--- config.mk ---
export PLATFORM = ihp-sg13g2
export DESIGN_NAME = pipe_hazard_ctrl
export DESIGN_NICKNAME = d
export VERILOG_FILES = /design/src/rtl/pipe_hazard_ctrl.sv
export SDC_FILE = /design/constraint.sdc
export NUM_CORES = 1
export LEC_CHECK = 0
export BUFFER_PORTS_ARGS = -buffer_cell sg13g2_buf_2
export CORE_AREA = 20 20 83 86
export DETAILED_ROUTE_END_ITERATION = 6
export DIE_AREA = 0 0 103 106
export PLACE_DENSITY = 0.62
export SLEW_MARGIN = 20
export SYNTH_ARGS = -nofsm -noshare
export SYNTH_HDL_FRONTEND = slang
export SYNTH_SLANG_ARGS = --single-unit
export TNS_END_PERCENT = 20
--- constraint.sdc ---
create_clock -name clk -period 0.9 [get_ports clk]
set_clock_uncertainty 0.1 [all_clocks]
set_input_delay 0.045 -clock clk [delete_from_list [all_inputs] [get_ports clk]]
set_output_delay 0.045 -clock clk [all_outputs]
set_load 0.005 [all_outputs]
--- src/rtl/pipe_hazard_ctrl.sv ---
// Hazard/stall sequencer for the RV32IM 5-stage pipeline: load-use stalls, branch flush, mul/div sequencing.
// Optional perf counters are enabled by defining HAZ_PERF_CNT_EN.
module pipe_hazard_ctrl #(
  parameter int unsigned MUL_LAT = 1,
  parameter int unsigned DIV_LAT = 32
) (
  input  logic       clk,
  input  logic       clrn,
  input  logic [4:0] id_rs1,
  input  logic [4:0] id_rs2,
  input  logic       id_use_rs1,
  input  logic       id_use_rs2,
  input  logic [4:0] ex_wr,
  input  logic       ex_is_load,
  input  logic       ex_is_mul,
  input  logic       ex_is_div,
  input  logic       pcsrc,
  output logic       stall_pc,
  output logic       stall_ifid,
  output logic       flush_ifid,
  output logic       bubble_idex,
  output logic       hold_idex,
  output logic       md_start,
  output logic       md_busy,
`ifdef HAZ_PERF_CNT_EN
  output logic       md_done,
  output logic [31:0] perf_stall_cnt,
  output logic [31:0] perf_flush_cnt
`else
  output logic       md_done
`endif
);

  localparam int unsigned MAX_LAT = (MUL_LAT > DIV_LAT) ? MUL_LAT : DIV_LAT;
  localparam int unsigned CNT_W   = $clog2(MAX_LAT + 1);

  localparam logic [CNT_W-1:0] MUL_M1  = CNT_W'(MUL_LAT - 1);
  localparam logic [CNT_W-1:0] DIV_M1  = CNT_W'(DIV_LAT - 1);
  localparam logic [CNT_W-1:0] CNT_ONE = CNT_W'(1);
  localparam logic             MUL_ONE = (MUL_LAT == 1);
  localparam logic             DIV_ONE = (DIV_LAT == 1);

  typedef enum logic [1:0] {
    IDLE,
    BUSY,
    DONE
  } state_t;

  state_t           state_q, state_d;
  logic [CNT_W-1:0] cnt_q, cnt_d;

  logic             md;
  logic             lat_is_one;
  logic [CNT_W-1:0] lat_m1;
  logic             load_use;

  assign md         = ex_is_mul | ex_is_div;
  assign lat_is_one = ex_is_div ? DIV_ONE : MUL_ONE;
  assign lat_m1     = ex_is_div ? DIV_M1 : MUL_M1;

  // x0 is hard-wired zero, so a load targeting it never creates a dependency
  assign load_use = ex_is_load && (ex_wr != 5'd0) &&
                    ((id_use_rs1 && (id_rs1 == ex_wr)) ||
                     (id_use_rs2 && (id_rs2 == ex_wr)));

  always_ff @(posedge clk) begin
    if (!clrn) begin
      state_q <= IDLE;
      cnt_q   <= '0;
    end else begin
      state_q <= state_d;
      cnt_q   <= cnt_d;
    end
  end

  always_comb begin
    state_d     = state_q;
    cnt_d       = cnt_q;
    stall_pc    = 1'b0;
    stall_ifid  = 1'b0;
    flush_ifid  = 1'b0;
    bubble_idex = 1'b0;
    hold_idex   = 1'b0;
    md_start    = 1'b0;
    md_busy     = 1'b0;
    md_done     = 1'b0;

    // Outputs are forced low for the whole reset cycle, not just after it
    if (clrn) begin
      unique case (state_q)
        IDLE: begin
          if (pcsrc) begin
            flush_ifid  = 1'b1;
            bubble_idex = 1'b1;
          end else if (md) begin
            md_start   = 1'b1;
            stall_pc   = 1'b1;
            stall_ifid = 1'b1;
            hold_idex  = 1'b1;
            if (lat_is_one) begin
              state_d = DONE;
            end else begin
              state_d = BUSY;
              cnt_d   = lat_m1;
            end
          end else if (load_use) begin
            stall_pc    = 1'b1;
            stall_ifid  = 1'b1;
            bubble_idex = 1'b1;
          end
        end
        BUSY: begin
          stall_pc   = 1'b1;
          stall_ifid = 1'b1;
          hold_idex  = 1'b1;
          md_busy    = 1'b1;
          cnt_d      = cnt_q - CNT_ONE;
          if (cnt_q == CNT_ONE) begin
            state_d = DONE;
          end
        end
        DONE: begin
          // EX advances on this edge; returning to IDLE prevents a restart of the retiring op
          md_done = 1'b1;
          state_d = IDLE;
        end
        default: begin
          state_d = IDLE;
        end
      endcase
    end
  end

`ifdef HAZ_PERF_CNT_EN
  always_ff @(posedge clk) begin
    if (!clrn) begin
      perf_stall_cnt <= '0;
      perf_flush_cnt <= '0;
    end else begin
      if (stall_pc) begin
        perf_stall_cnt <= perf_stall_cnt + 32'd1;
      end
      if (flush_ifid) begin
        perf_flush_cnt <= perf_flush_cnt + 32'd1;
      end
    end
  end
`endif

  // A redirect while the mul/div op still occupies EX would be lost
  a_no_pcsrc_in_md: assert property (
    @(posedge clk) disable iff (!clrn) !(pcsrc && (state_q != IDLE))
  );

endmodule

==> impl_summary.log, run 1 <==
INFO  metric kind_of_capture_point_of_the_worst_setup_path = output port
INFO  metric clk_path_buf_depth = 2
INFO  metric drv_fanout = 0
INFO  metric worst-slew-pin-transition = about 0.16 ns
INFO  metric grt_util_metal2 = 10.8%
INFO  metric max-cap-violations = 0
INFO  metric setup_total_negative_slack = -0.468 ns
INFO  metric number_of_hold_violations_in_the_final_report = 0
INFO  metric synth-seq-area-share = 32.2%
INFO  metric area_share_of_and_or_nand_nor_cells_after_synthesis = 35.5%
INFO  metric max-slew-margin-rel = ~94%
INFO  metric criticalPathCategory = reg -> out
INFO  metric placer_s_final_routability_congestion_estimate = 0.460
INFO  metric drtIter0Drc = 38
INFO  metric height_of_the_die = around 110 um
INFO  metric routed_wire_length_per_instance = roughly 20 um
INFO  metric worst_hold_path_type = in -> reg
INFO  metric synth_cell_type_count = 26
INFO  metric clkPwrFrac = between 10% and 20%
INFO  metric ioPinCount = 31
INFO  metric synth_seq_cells = 8
INFO  metric grt_setup_unrepaired = yes
INFO  metric cts_root_buf = sg13g2_buf_2
INFO  metric share_of_the_synthesized_area_in_compound_gates_ao_oa_aoi_oai = between 10 and 15%
INFO  metric finalCritPeriodShare = 110%
INFO  metric peakVddDrop = around 3.9 mV
INFO  metric port_bufs = 30
INFO  metric crit_fanout = 3
INFO  metric routed_wirelength = between 2 and 3 mm
INFO  metric viasPerCell = 4.93
INFO  metric cts_sinks = 8
INFO  metric die_area = ~11,000 um2
INFO  metric power_switching_share = ~23%
INFO  metric routed-via-count = 710
INFO  metric seq_power_share = 57.8%
INFO  metric busiest_layer = Metal2
INFO  metric power.leakage = between 100 and 150 nW
INFO  metric die_x = 103 um
INFO  metric firstDrtPassIters = 4
INFO  metric cts_inserted_buffers = 3
INFO  metric antenna_found_initial = 0
INFO  metric fill_cells = 241
INFO  metric design_power_total = about 0.93 mW
INFO  metric netlist_instances = 90
INFO  metric finalWorstSetupSlack = -0.0902 ns
INFO  metric insertion_delay = roughly 0.15 ns
INFO  metric tapCellCount = 0
INFO  metric start_kind = flip-flop
INFO  metric floorplan.rows = 16
INFO  metric area_growth = 41.6%
INFO  metric initial_core_util = ~32%
INFO  metric postLayoutCellArea = 1720 um2
INFO  metric dp_hpwl = 2.44 mm
INFO  metric grt_usage = under 10%
INFO  metric timing.final.max_slew_violations = 0
INFO  metric outcome = finished with violations
INFO  metric setup_violations = 9
INFO  metric grt_overflow = 0
INFO  metric synthesis.area_per_instance = ~14 um2
INFO  metric syn_area = ~1200 um2
INFO  metric dpl-instance-area = between 1500 and 2000 um2
INFO  metric core_area = roughly 3800 um2
INFO  metric drt_drc_violations_left = 0
INFO  metric worstPathRequired = 0.75 ns
INFO  metric main_combinational_cell_family_by_area_after_synthesis = simple AND/OR/NAND/NOR gates
INFO  metric fmaxAchievable = just over 1000 MHz
INFO  metric worst-endpoint-arrival = 0.85 ns
INFO  metric synth_mux_area_share = roughly 1.6%
INFO  metric cts_tree = done
INFO  metric finalCriticalPeriod = ~0.99 ns
INFO  metric drt.antenna.violating_nets = 0
INFO  metric num-nets-final = 169
INFO  metric antenna_cells_inserted = 0
INFO  metric first_global_vias = 715
INFO  metric grt.metal3_usage = approximately 5.3%
INFO  metric first_pass_grt_wire_length = 4.44 mm
INFO  metric synthXorXnorAreaFrac = 11.9%
INFO  metric p_sw = between 0.2 and 0.25 mW
INFO  metric ys.warnings.count = 1
INFO  metric worst_setup_hold_path_clk_slew = ~0.05 ns
INFO  metric cts-htree-levels = 1
INFO  metric power.density = 541 nW/um2
INFO  metric metal4_usage = 0%
INFO  metric grt_start_max_net_pins = 7
INFO  metric power.share.combinational = a little over a quarter
INFO  metric layout-drive-gt1-share = 36.8%
INFO  metric violations = negative setup slack
INFO  metric internal_power = 0.718 mW
## worst paths after layout
path                              endpoint  cells after the start  slack [ns]        from
worst max-delay path            stall_ifid                      5       -0.09  state_q[1]
worst min-delay path            state_q[1]                      3        0.03   ex_is_div
worst max register to register    cnt_q[4]                      5       -0.04  state_q[1]
worst min register to register    cnt_q[5]                      2        0.21    cnt_q[5]
## kinds of logic (layout without fill, tap and decap cells)
group | after synthesis | in the layout
AND/OR/NAND/NOR | 43 | 43
XOR/XNOR | 10 | 10
multiplexers | 1 | 1
flip-flops | 8 | 8
buffers and inverters | 9 | 56
AO/OA/AOI/OAI | 18 | 18
other | 1 | 8
## cell usage after synthesis, drive strengths merged
cell type	n	area share, %
inv	8	3.6
a21o	1	1.0
xor2	8	9.6
or3	1	1.0
nand2b	4	3.9
nor4	4	5.4
mux2	1	1.6
nor2b	1	1.0
xnor2	2	2.4
or2	1	0.75
and3	1	1.0
nor3	3	2.8
o21ai	6	4.5
nand3	5	3.7
tiehi	1	0.60
a21oi	10	7.5
dfrbpq	8	32
nand3b	3	3.1
a22oi	1	0.89
and2	5	3.7
nand2	6	3.6
buf	1	0.60
nor2	9	5.4
## per-stage QoR
stage	setup slack, ns	hold WS, ns	std cells	util, %
6_report	-0.0902	0.0330	144	45.6
5_1_grt	-0.194	0.0369	144	45.6
3_5_place_dp	0.00782	0.135	137	42.8
4_1_cts	-0.112	0.0297	142	44.5
3_3_place_gp	0.0141	0.132	137	42.8
2_1_floorplan	0.0121	0.0213	97	-
## worst max-delay path, stage by stage, from the launching register on
cell             delay [ns]
sg13g2_dfrbpq_1        0.19
sg13g2_nand2b_2        0.11
sg13g2_nor2_2          0.08
sg13g2_nand3b_1        0.09
sg13g2_o21ai_1         0.12
sg13g2_buf_2           0.11
## cell type report
cell class              instances  area [um2]  share of cell area (%)
multi-input cells              72         787                    45.7
repair buffers                 45         406                    23.6
flip-flops and latches          8         397                    23.1
tie cells                       8        58.1                    3.37
inverters                       8        45.4                    2.63
clock buffers                   3        27.2                    1.58
## power groups by stage
| stage | clock network, mW | registers (mW) | logic (mW) |
|---|---|---|---|
| floorplan | 0 | 0.544 | 0.133 |
| global placement | 0 | 0.541 | 0.230 |
| detailed placement | 0 | 0.542 | 0.233 |
| CTS | 0.155 | 0.536 | 0.240 |
| global route | 0.170 | 0.539 | 0.277 |
| finish | 0.145 | 0.539 | 0.248 |
## placed cells by master (no fill, tap or decap), types with 5 or more instances in the layout
cell / n
sg13g2_nor2_1: 7
sg13g2_tiehi: 8
sg13g2_xor2_1: 8
sg13g2_buf_1: 9
sg13g2_o21ai_1: 6
sg13g2_a21oi_1: 9
sg13g2_nand2_1: 5
sg13g2_inv_1: 7
sg13g2_nand3_1: 5
sg13g2_and2_1: 5
sg13g2_buf_2: 37
sg13g2_dfrbpq_1: 5
## sequential cells by signal, indices dropped and copies added (netlist names)
register and cells:
cnt_q 6, state_q 2
## routing by layer
metal	up-vias	share of wire, %	wire length, um
Metal5	-	0	0
Metal4	0	0.70	20
Metal3	4	34	981
Metal2	295	65	1850
Metal1	411	-	-
## what timing repair did
item	in CTS	in global routing
pin swaps	1	2
setup buffers	0	2
endpoints found under the hold margin	2	0
hold buffers	2	0
resized for setup	2	9
setup endpoints to repair	8	13
Note: power is estimated with default switching activity, not from simulation.
==> run 2, diff against run 1 <==
- CORE_AREA: 20 20 83 86 -> 18 18 81 84
- DIE_AREA: 0 0 103 106 -> 0 0 99 102
==> run 2 against run 1 <==
Net effect:
- the flow still finishes with violations (negative setup slack)
- design area grew 1.8%
- non-clock buffer count stayed put
- flip-flop and latch count did not move
- sequential share of layout area fell by 0.41 points
- via count grew 3.9%
- core utilization shrank 1.9 points
- first-iteration DRC count up 63%
- clock power barely moved
- maximum frequency rose by 0.29%
- setup slack improved by 0.0028 ns
- largest cell class unchanged
==> impl_summary.log, run 2 (synthesized netlist as in run 1, its figures left out) <==
INFO  metric clk_path_buf_depth = 2 (unchanged)
INFO  metric placer_s_final_routability_congestion_estimate = 0.572 (+24%)
INFO  metric metal3RoutedLength = 1.31 mm (+33%)
INFO  metric final_cell_mix = sg13g2_buf_2, sg13g2_buf_1, sg13g2_a21oi_1, sg13g2_xor2_1, sg13g2_tiehi
INFO  metric max-slew-margin-rel = 93.9% (+0.20 points)
INFO  metric number_of_hold_violations_in_the_final_report = 0 (unchanged)
INFO  metric ioPinCount = 31 (unchanged)
INFO  metric antenna_found_initial = 0 (unchanged)
INFO  metric fill_cells = 266 (+10%)
INFO  metric grt_setup_unrepaired = yes
INFO  metric setup_violations = 13 (+4)
INFO  metric floorplan.rows = 17 (+1)
INFO  metric postLayoutCellArea = 1750 um2 (+1.8%)
INFO  metric cts_sinks = 8 (unchanged)
INFO  metric dp_hpwl = 2.51 mm (+3.1%)
INFO  metric drt.antenna.violating_nets = 0 (unchanged)
INFO  metric routed_wire_length_per_instance = 21.8 um (+10%)
INFO  metric cts-htree-levels = 1 (unchanged)
INFO  metric insertion_delay = 0.16 ns (about the same)
INFO  metric power.density = 540 nW/um2 (-0.17%)
INFO  metric post-route-util = 43.7% (-1.9 points)
INFO  metric finalCriticalPeriod = 0.987 ns (-0.00282 ns)
INFO  metric viasPerCell = 5.13 (+3.9%)
INFO  metric finalCritPeriodShare = 110% (-0.31 points)
INFO  metric area_growth = 44.2%
INFO  metric peakVddDrop = 1.81 mV (-54%)
INFO  metric firstDrtPassIters = 4 (unchanged)
INFO  metric num-nets-final = 169 (unchanged)
INFO  metric drv_fanout = 0 (unchanged)
INFO  metric routed-via-count = 738 (+3.9%)
INFO  metric timing.final.max_slew_violations = 0 (unchanged)
INFO  metric cts_root_buf = sg13g2_buf_2
INFO  metric height_of_the_die = 102 um (-3.8%)
INFO  metric dpl-instance-area = 1610 um2 (-0.11%)
INFO  metric die_x = 99 um (-3.9%)
INFO  metric kind_of_capture_point_of_the_worst_setup_path = output port
INFO  metric initial_core_util = 30.3% (-1.9 points)
INFO  metric finalWorstSetupSlack = -0.0873 ns (+0.00282 ns)
INFO  metric worstPathRequired = 0.75 ns (about the same)
INFO  metric cts_tree = done
INFO  metric power.leakage = 147 nW (+8.2%)
INFO  metric crit_fanout = 3 (unchanged)
INFO  metric port_bufs = 30 (unchanged)
INFO  metric criticalPathCategory = reg -> out
INFO  metric holdWs = 0.0256 ns (-0.00738 ns)
INFO  metric die_area = 10,100 um2 (-7.5%)
INFO  metric grt_usage = 4.58% (+0.78 points)
INFO  metric violations = negative setup slack
INFO  metric largest_register_ffs = 6 (unchanged)
INFO  metric worst-slew-pin-transition = 0.152 ns (-0.00507 ns)
INFO  metric tapCellCount = 0 (unchanged)
INFO  metric worst_setup_hold_path_clk_slew = 0.05 ns (about the same)
INFO  metric worst_hold_path_type = in -> reg
INFO  metric drt_drc_violations_left = 0 (unchanged)
INFO  metric outcome = finished with violations
INFO  metric reg_top3 = cnt_q (6), state_q (2)
INFO  metric grt_start_max_net_pins = 7 (unchanged)
INFO  metric design_power_total = 0.947 mW (+1.6%)
INFO  metric layout-drive-gt1-share = 38.2% (+1.4 points)
INFO  metric first_pass_grt_wire_length = 5.08 mm (+14%)
INFO  metric setup_total_negative_slack = -0.580 ns (-0.111 ns)
INFO  metric start_kind = flip-flop
INFO  metric first_global_vias = 808 (+13%)
INFO  metric cts_inserted_buffers = 3 (unchanged)
INFO  metric grt_overflow = 0 (unchanged)
INFO  metric core_area = 4010 um2 (+6.2%)
INFO  metric worst-endpoint-arrival = 0.84 ns (about the same)
INFO  metric route.metal4.wl = 36 um (+80%)
INFO  metric fmaxAchievable = 1010 MHz (+0.29%)
INFO  metric drtIter0Drc = 62 (+63%)
INFO  metric layout_commonest_cell = sg13g2_buf_2
INFO  metric most_flops_register = cnt_q
INFO  metric antenna_cells_inserted = 0 (unchanged)
INFO  metric max-cap-violations = 0 (unchanged)
INFO  metric wl_metal2 = 1.80 mm (-2.3%)
INFO  metric routed_wirelength = 3.14 mm (+10%)
==> run 2: cell count changes in the layout (fill, tap and decap cells not counted) <==
cell	delta
sg13g2_nor4_1	-1
sg13g2_nor2_2	+1
sg13g2_buf_8	+1
sg13g2_buf_2	-2
sg13g2_nand2_2	+1
sg13g2_nand2_1	-1
sg13g2_nor2_1	-1
sg13g2_buf_1	+1
sg13g2_nor4_2	+1
==> run 2: final cells by class <==
type | count | area (um2) | share of cell area (%)
inverter | 8 | 45.4 | 2.59
timing repair buffer | 45 | 419 | 23.9
multi-input combinational | 72 | 806 | 46.0
sequential | 8 | 397 | 22.7
clock buffer | 3 | 27.2 | 1.55
tie | 8 | 58.1 | 3.31
==> run 2: what timing repair did <==
action / CTS / global route
setup buffers: 2 / 2
endpoints found under the hold margin: 2 / 0
gates resized for setup: 10 / 4
pin swaps: 7 / 3
endpoints found under the setup margin: 8 / 16
hold buffers: 2 / 0
==> run 2: power by group <==
part           total, mW  switching (mW)  internal, mW
clock network      0.145          0.0790        0.0660
registers          0.541          0.0193         0.522
logic              0.261           0.129         0.132
total              0.947           0.227         0.720
==> run 2: worst paths after layout <==
path | from | end | slack [ns] | cells after the start
setup / recovery | state_q[1] | stall_pc | -0.09 | 5
hold / removal | ex_is_div | state_q[1] | 0.03 | 3
setup reg to reg | state_q[1] | cnt_q[4] | -0.06 | 6
hold reg to reg | cnt_q[3] | cnt_q[3] | 0.23 | 2
==> run 2: critical path, cell delays in order, from the launching register on <==
cell and delay (ns):
sg13g2_dfrbpq_2 0.19, sg13g2_nand2b_2 0.11, sg13g2_nor2_2 0.07, sg13g2_nand3b_1 0.09
sg13g2_o21ai_1 0.11, sg13g2_buf_2 0.10
==> run 2: metrics by stage <==
step / cells / setup slack [ns]
5_1_grt: 144 / -0.174
4_1_cts: 142 / -0.107
3_5_place_dp: 135 / -0.00839
2_1_floorplan: 97 / 0.0121
3_3_place_gp: 135 / 0.00712
6_report: 144 / -0.0873
==> run 2: routing by layer <==
layer   global-route usage [%]  up-vias  part of all wire [%]
Metal3                    6.80       10                    42
Metal1                       -      410                     -
Metal4                       0        0                   1.1
Metal2                    12.0      318                    57
Metal5                       0        -                     0
==> run 3, diff against run 2 <==
- ABC_AREA: unset -> 1
- PLACE_DENSITY: 0.62 -> 0.64
==> run 3 against run 2 <==
Net effect:
- the run still ends with negative setup slack unresolved
- sequential power increased by 2%
- core utilization grew 2.0 points
- power grew 5.0%
- flip-flop and latch count unchanged
- clock power about the same
- design area grew 4.6%
- setup slack lost 0.0035 ns
- critical path type unchanged
- largest cell class unchanged
- highest routed layer unchanged
==> impl_summary.log, run 3 <==
INFO  metric fmaxAchievable = 1010 MHz (-0.36%)
INFO  metric yosys.area.top_type_share = 30.5% (-1.8 points)
INFO  metric grt_overflow = 0 (unchanged)
INFO  metric crit-reg2reg-launch = state_q[0]
INFO  metric timing.critical_path.depth = 7 (+2)
INFO  metric max-slew-margin-rel = 91.7% (-2.3 points)
INFO  metric peakVddDrop = 4.87 mV (+170%)
INFO  metric reg2reg_to = cnt_q[0]
INFO  metric rr_worst_depth = 6 (unchanged)
INFO  metric critPathBufInv = 2 (+1)
INFO  metric drv_fanout = 0 (unchanged)
INFO  metric power.density = 543 nW/um2 (+0.46%)
INFO  metric synthTopCellsByCount = sg13g2_nand2_1, sg13g2_inv_1, sg13g2_nor2_1
INFO  metric multi_input_gate_area = 795 um2 (-1.4%)
INFO  metric synth-seq-area-share = 30.5% (-1.8 points)
INFO  metric criticalPathCategory = reg -> out
INFO  metric grt_usage = 4.29% (-0.29 points)
INFO  metric timing.final.max_slew_violations = 0 (unchanged)
INFO  metric ioPinCount = 31 (unchanged)
INFO  metric synth_seq_cells = 8 (unchanged)
INFO  metric internal_power = 0.735 mW (+2.1%)
INFO  metric clkPwrFrac = 14.7% (-0.6 points)
INFO  metric worst-endpoint-arrival = 0.85 ns (about the same)
INFO  metric post_synth_main_area_contributors = sg13g2_dfrbpq_1, sg13g2_nand2_1, sg13g2_inv_1
INFO  metric largest_register_ffs = 6 (unchanged)
INFO  metric first_pass_grt_wire_length = 4.82 mm (-5.1%)
INFO  metric initial_core_util = 32.1% (+1.8 points)
INFO  metric worst-slew-pin-transition = 0.209 ns (+0.0564 ns)
INFO  metric cts_tree = done
INFO  metric netlist_instances = 119 (+32%)
INFO  metric height_of_the_die = 102 um (unchanged)
INFO  metric drtIter0Drc = 52 (-16%)
INFO  metric finalCriticalPeriod = 0.991 ns (+0.00354 ns)
INFO  metric firstDrtPassIters = 4 (unchanged)
INFO  metric post-route-util = 45.7% (+2.0 points)
INFO  metric post-synth-top-area-cell = sg13g2_dfrbpq_1
INFO  metric most_flops_register = cnt_q
INFO  metric final_cell_count_no_fill = 177 (+23%)
INFO  metric antenna_found_initial = 0 (unchanged)
INFO  metric placer_s_final_routability_congestion_estimate = 0.496 (-13%)
INFO  metric syn_area = 1290 um2 (+5.8%)
INFO  metric critPathTopFamily = simple AND/OR/NAND/NOR gates
INFO  metric max-cap-violations = 0 (unchanged)
INFO  metric core_area = 4010 um2 (unchanged)
INFO  metric tapCellCount = 0 (unchanged)
INFO  metric floorplan.rows = 17 (unchanged)
INFO  metric grt_setup_unrepaired = yes
INFO  metric kind_of_capture_point_of_the_worst_setup_path = output port
INFO  metric area_growth = 42.5%
INFO  metric finalWorstSetupSlack = -0.0909 ns (-0.00354 ns)
INFO  metric whs_endpoint = state_q[1]
INFO  metric grt_start_max_net_pins = 7 (unchanged)
INFO  metric layout_commonest_cell = sg13g2_buf_2
INFO  metric worst_hold_path_type = in -> reg
INFO  metric number_of_hold_violations_in_the_final_report = 0 (unchanged)
INFO  metric viasPerCell = 4.89 (-4.5%)
INFO  metric max_stage_delay = 0.21 ns (+0.02 ns)
INFO  metric regArea = 396 um2 (-0.46%)
INFO  metric routed_wire_length_per_instance = 17.5 um (-20%)
INFO  metric port_bufs = 30 (unchanged)
INFO  metric ys_dominant_reg_cell = sg13g2_dfrbpq_1
INFO  metric synth_most_common_cell = sg13g2_nand2_1
INFO  metric timing.critical_path.cells = nor2_2 -> nand2_2 -> buf_1 -> nor2b_1 -> nand3_1 -> nand2_1 -> buf_2
INFO  metric setup_total_negative_slack = -0.851 ns (-0.271 ns)
INFO  metric num-nets-final = 202 (+20%)
INFO  metric synth_cell_type_count = 19 (-27%)
INFO  metric routed_wirelength = 3.09 mm (-1.7%)
INFO  metric cts_root_buf = sg13g2_buf_2
INFO  metric power_switching_share = 26.1% (+2.1 points)
INFO  metric violations = negative setup slack
INFO  metric seq_power_share = 55.3% (-1.8 points)
INFO  metric critPathSlowestCell = sg13g2_dfrbpq_2
INFO  metric start_kind = flip-flop
INFO  metric outcome = finished with violations
INFO  metric worstHoldPathCells = 4 (+1)
INFO  metric worst_setup_hold_path_clk_slew = 0.06 ns (about the same)
INFO  metric antenna_cells_inserted = 0 (unchanged)
INFO  metric synthesis.area_per_instance = 10.8 um2 (-20%)
INFO  metric die_x = 99 um (unchanged)
INFO  metric insertion_delay = 0.16 ns (about the same)
INFO  metric drt_drc_violations_left = 0 (unchanged)
INFO  metric cts_sinks = 8 (unchanged)
INFO  metric layout-drive-gt1-share = 31.6% (-6.6 points)
INFO  metric dp_hpwl = 2.48 mm (-1.4%)
INFO  metric die_area = 10,100 um2 (unchanged)
INFO  metric setup_violations = 12 (-1)
INFO  metric cts-htree-levels = 1 (unchanged)
INFO  metric fill_cells = 285 (+7.1%)
INFO  metric clk_path_buf_depth = 2 (unchanged)
INFO  metric dp.cells = 165 (+22%)
INFO  metric crit_fanout = 3 (unchanged)
INFO  metric routed-via-count = 866 (+17%)
INFO  metric p_sw = 0.259 mW (+14%)
INFO  metric min_from = ex_is_div
INFO  metric power.share.combinational = 30.0% (+2.5 points)
INFO  metric first_global_vias = 854 (+5.7%)
INFO  metric cts_inserted_buffers = 3 (unchanged)
INFO  metric drt.antenna.violating_nets = 0 (unchanged)
INFO  metric ys.warnings.count = 1 (unchanged)
INFO  metric power.leakage = 139 nW (-5.5%)
INFO  metric finalCritPeriodShare = 110% (+0.39 points)
INFO  metric worstPathRequired = 0.75 ns (about the same)
INFO  metric final_cell_mix = sg13g2_buf_2, sg13g2_nand2_1, sg13g2_inv_1, sg13g2_buf_1
INFO  metric r2r_setup_slack = -0.09 ns (-0.03 ns)
INFO  metric reg_top3 = cnt_q (6), state_q (2)
[run 3: cell types whose count changed after synthesis, sizes merged, moves of 2 or more]
cell	previous run	this run
nand2	6	31
inv	8	22
nor2	9	16
and2	5	0
xor2	8	3
nand3b	3	0
nor4	4	1
a21oi	10	8
nor2b	1	3
o21ai	6	8
xnor2	2	0
[run 3: repair_timing]
item,in CTS,in global routing
cloned,0,0
pin swaps,6,5
endpoints found under the hold margin,2,0
hold buffers,2,0
setup endpoints to repair,11,15
setup buffers,4,3
resized for setup,8,7
[run 3: metrics by stage]
stage               power [mW]  hold slack [ns]  cell area (um2)  worst slack (ns)
floorplan                0.705           0.0306             1340            0.0600
global placement         0.808            0.120             1670           0.00324
detailed placement       0.813            0.121             1670          -0.00675
CTS                      0.976           0.0310             1790           -0.0809
global route              1.05           0.0687             1830            -0.163
finish                   0.994           0.0389             1830           -0.0909
[run 3: how the worst max path moves through the flow]
stage	to	startpoint	slack, ns
after global placement	cnt_q[5]	cnt_q[1]	0.003
after CTS	stall_ifid	state_q[1]	-0.08
final	bubble_idex	state_q[0]	-0.09
after detailed placement	cnt_q[5]	cnt_q[1]	-0.007
after floorplan	stall_pc	state_q[0]	0.06
after global routing	stall_ifid	state_q[0]	-0.16
[run 3: area by class of cell]
cell class / instances / share of cell area [%]
timing repair buffer: 49 / 23.6
clock buffer: 3 / 1.49
multi-input combinational: 87 / 43.4
sequential: 8 / 21.6
inverter: 22 / 6.83
tie: 8 / 3.17
[run 3: routing by layer]
layer | track usage (%) | routed length, um | vias up
Metal1 | - | - | 482
Metal2 | 12.2 | 1890 | 365
Metal3 | 5.61 | 1120 | 19
Metal4 | 0 | 79 | 0
Metal5 | 0 | 0 | -
[run 3: power groups by stage]
stage	sequential, mW	combinational [mW]	clock [mW]
2_1_floorplan	0.554	0.151	0
3_3_place_gp	0.554	0.255	0
3_5_place_dp	0.555	0.258	0
4_1_cts	0.550	0.278	0.148
5_1_grt	0.553	0.335	0.166
6_report	0.550	0.298	0.146
[run 3: worst reg2reg max path, stage by stage (launching register included)]
cell	delay [ns]
sg13g2_dfrbpq_2	0.21
sg13g2_nor2_2	0.05
sg13g2_buf_2	0.08
sg13g2_o21ai_1	0.07
sg13g2_nand2_2	0.13
sg13g2_a21o_1	0.15
sg13g2_a21oi_1	0.07
[run 3: kinds of logic after synthesis]
group / Yosys count / share of synthesized area [%]
compound gates: 18 / 13.3
xor+xnor: 3 / 3.39
buf+inv: 23 / 10.0
flops: 8 / 30.5
other cells: 1 / 0.564
simple gates: 66 / 42.3
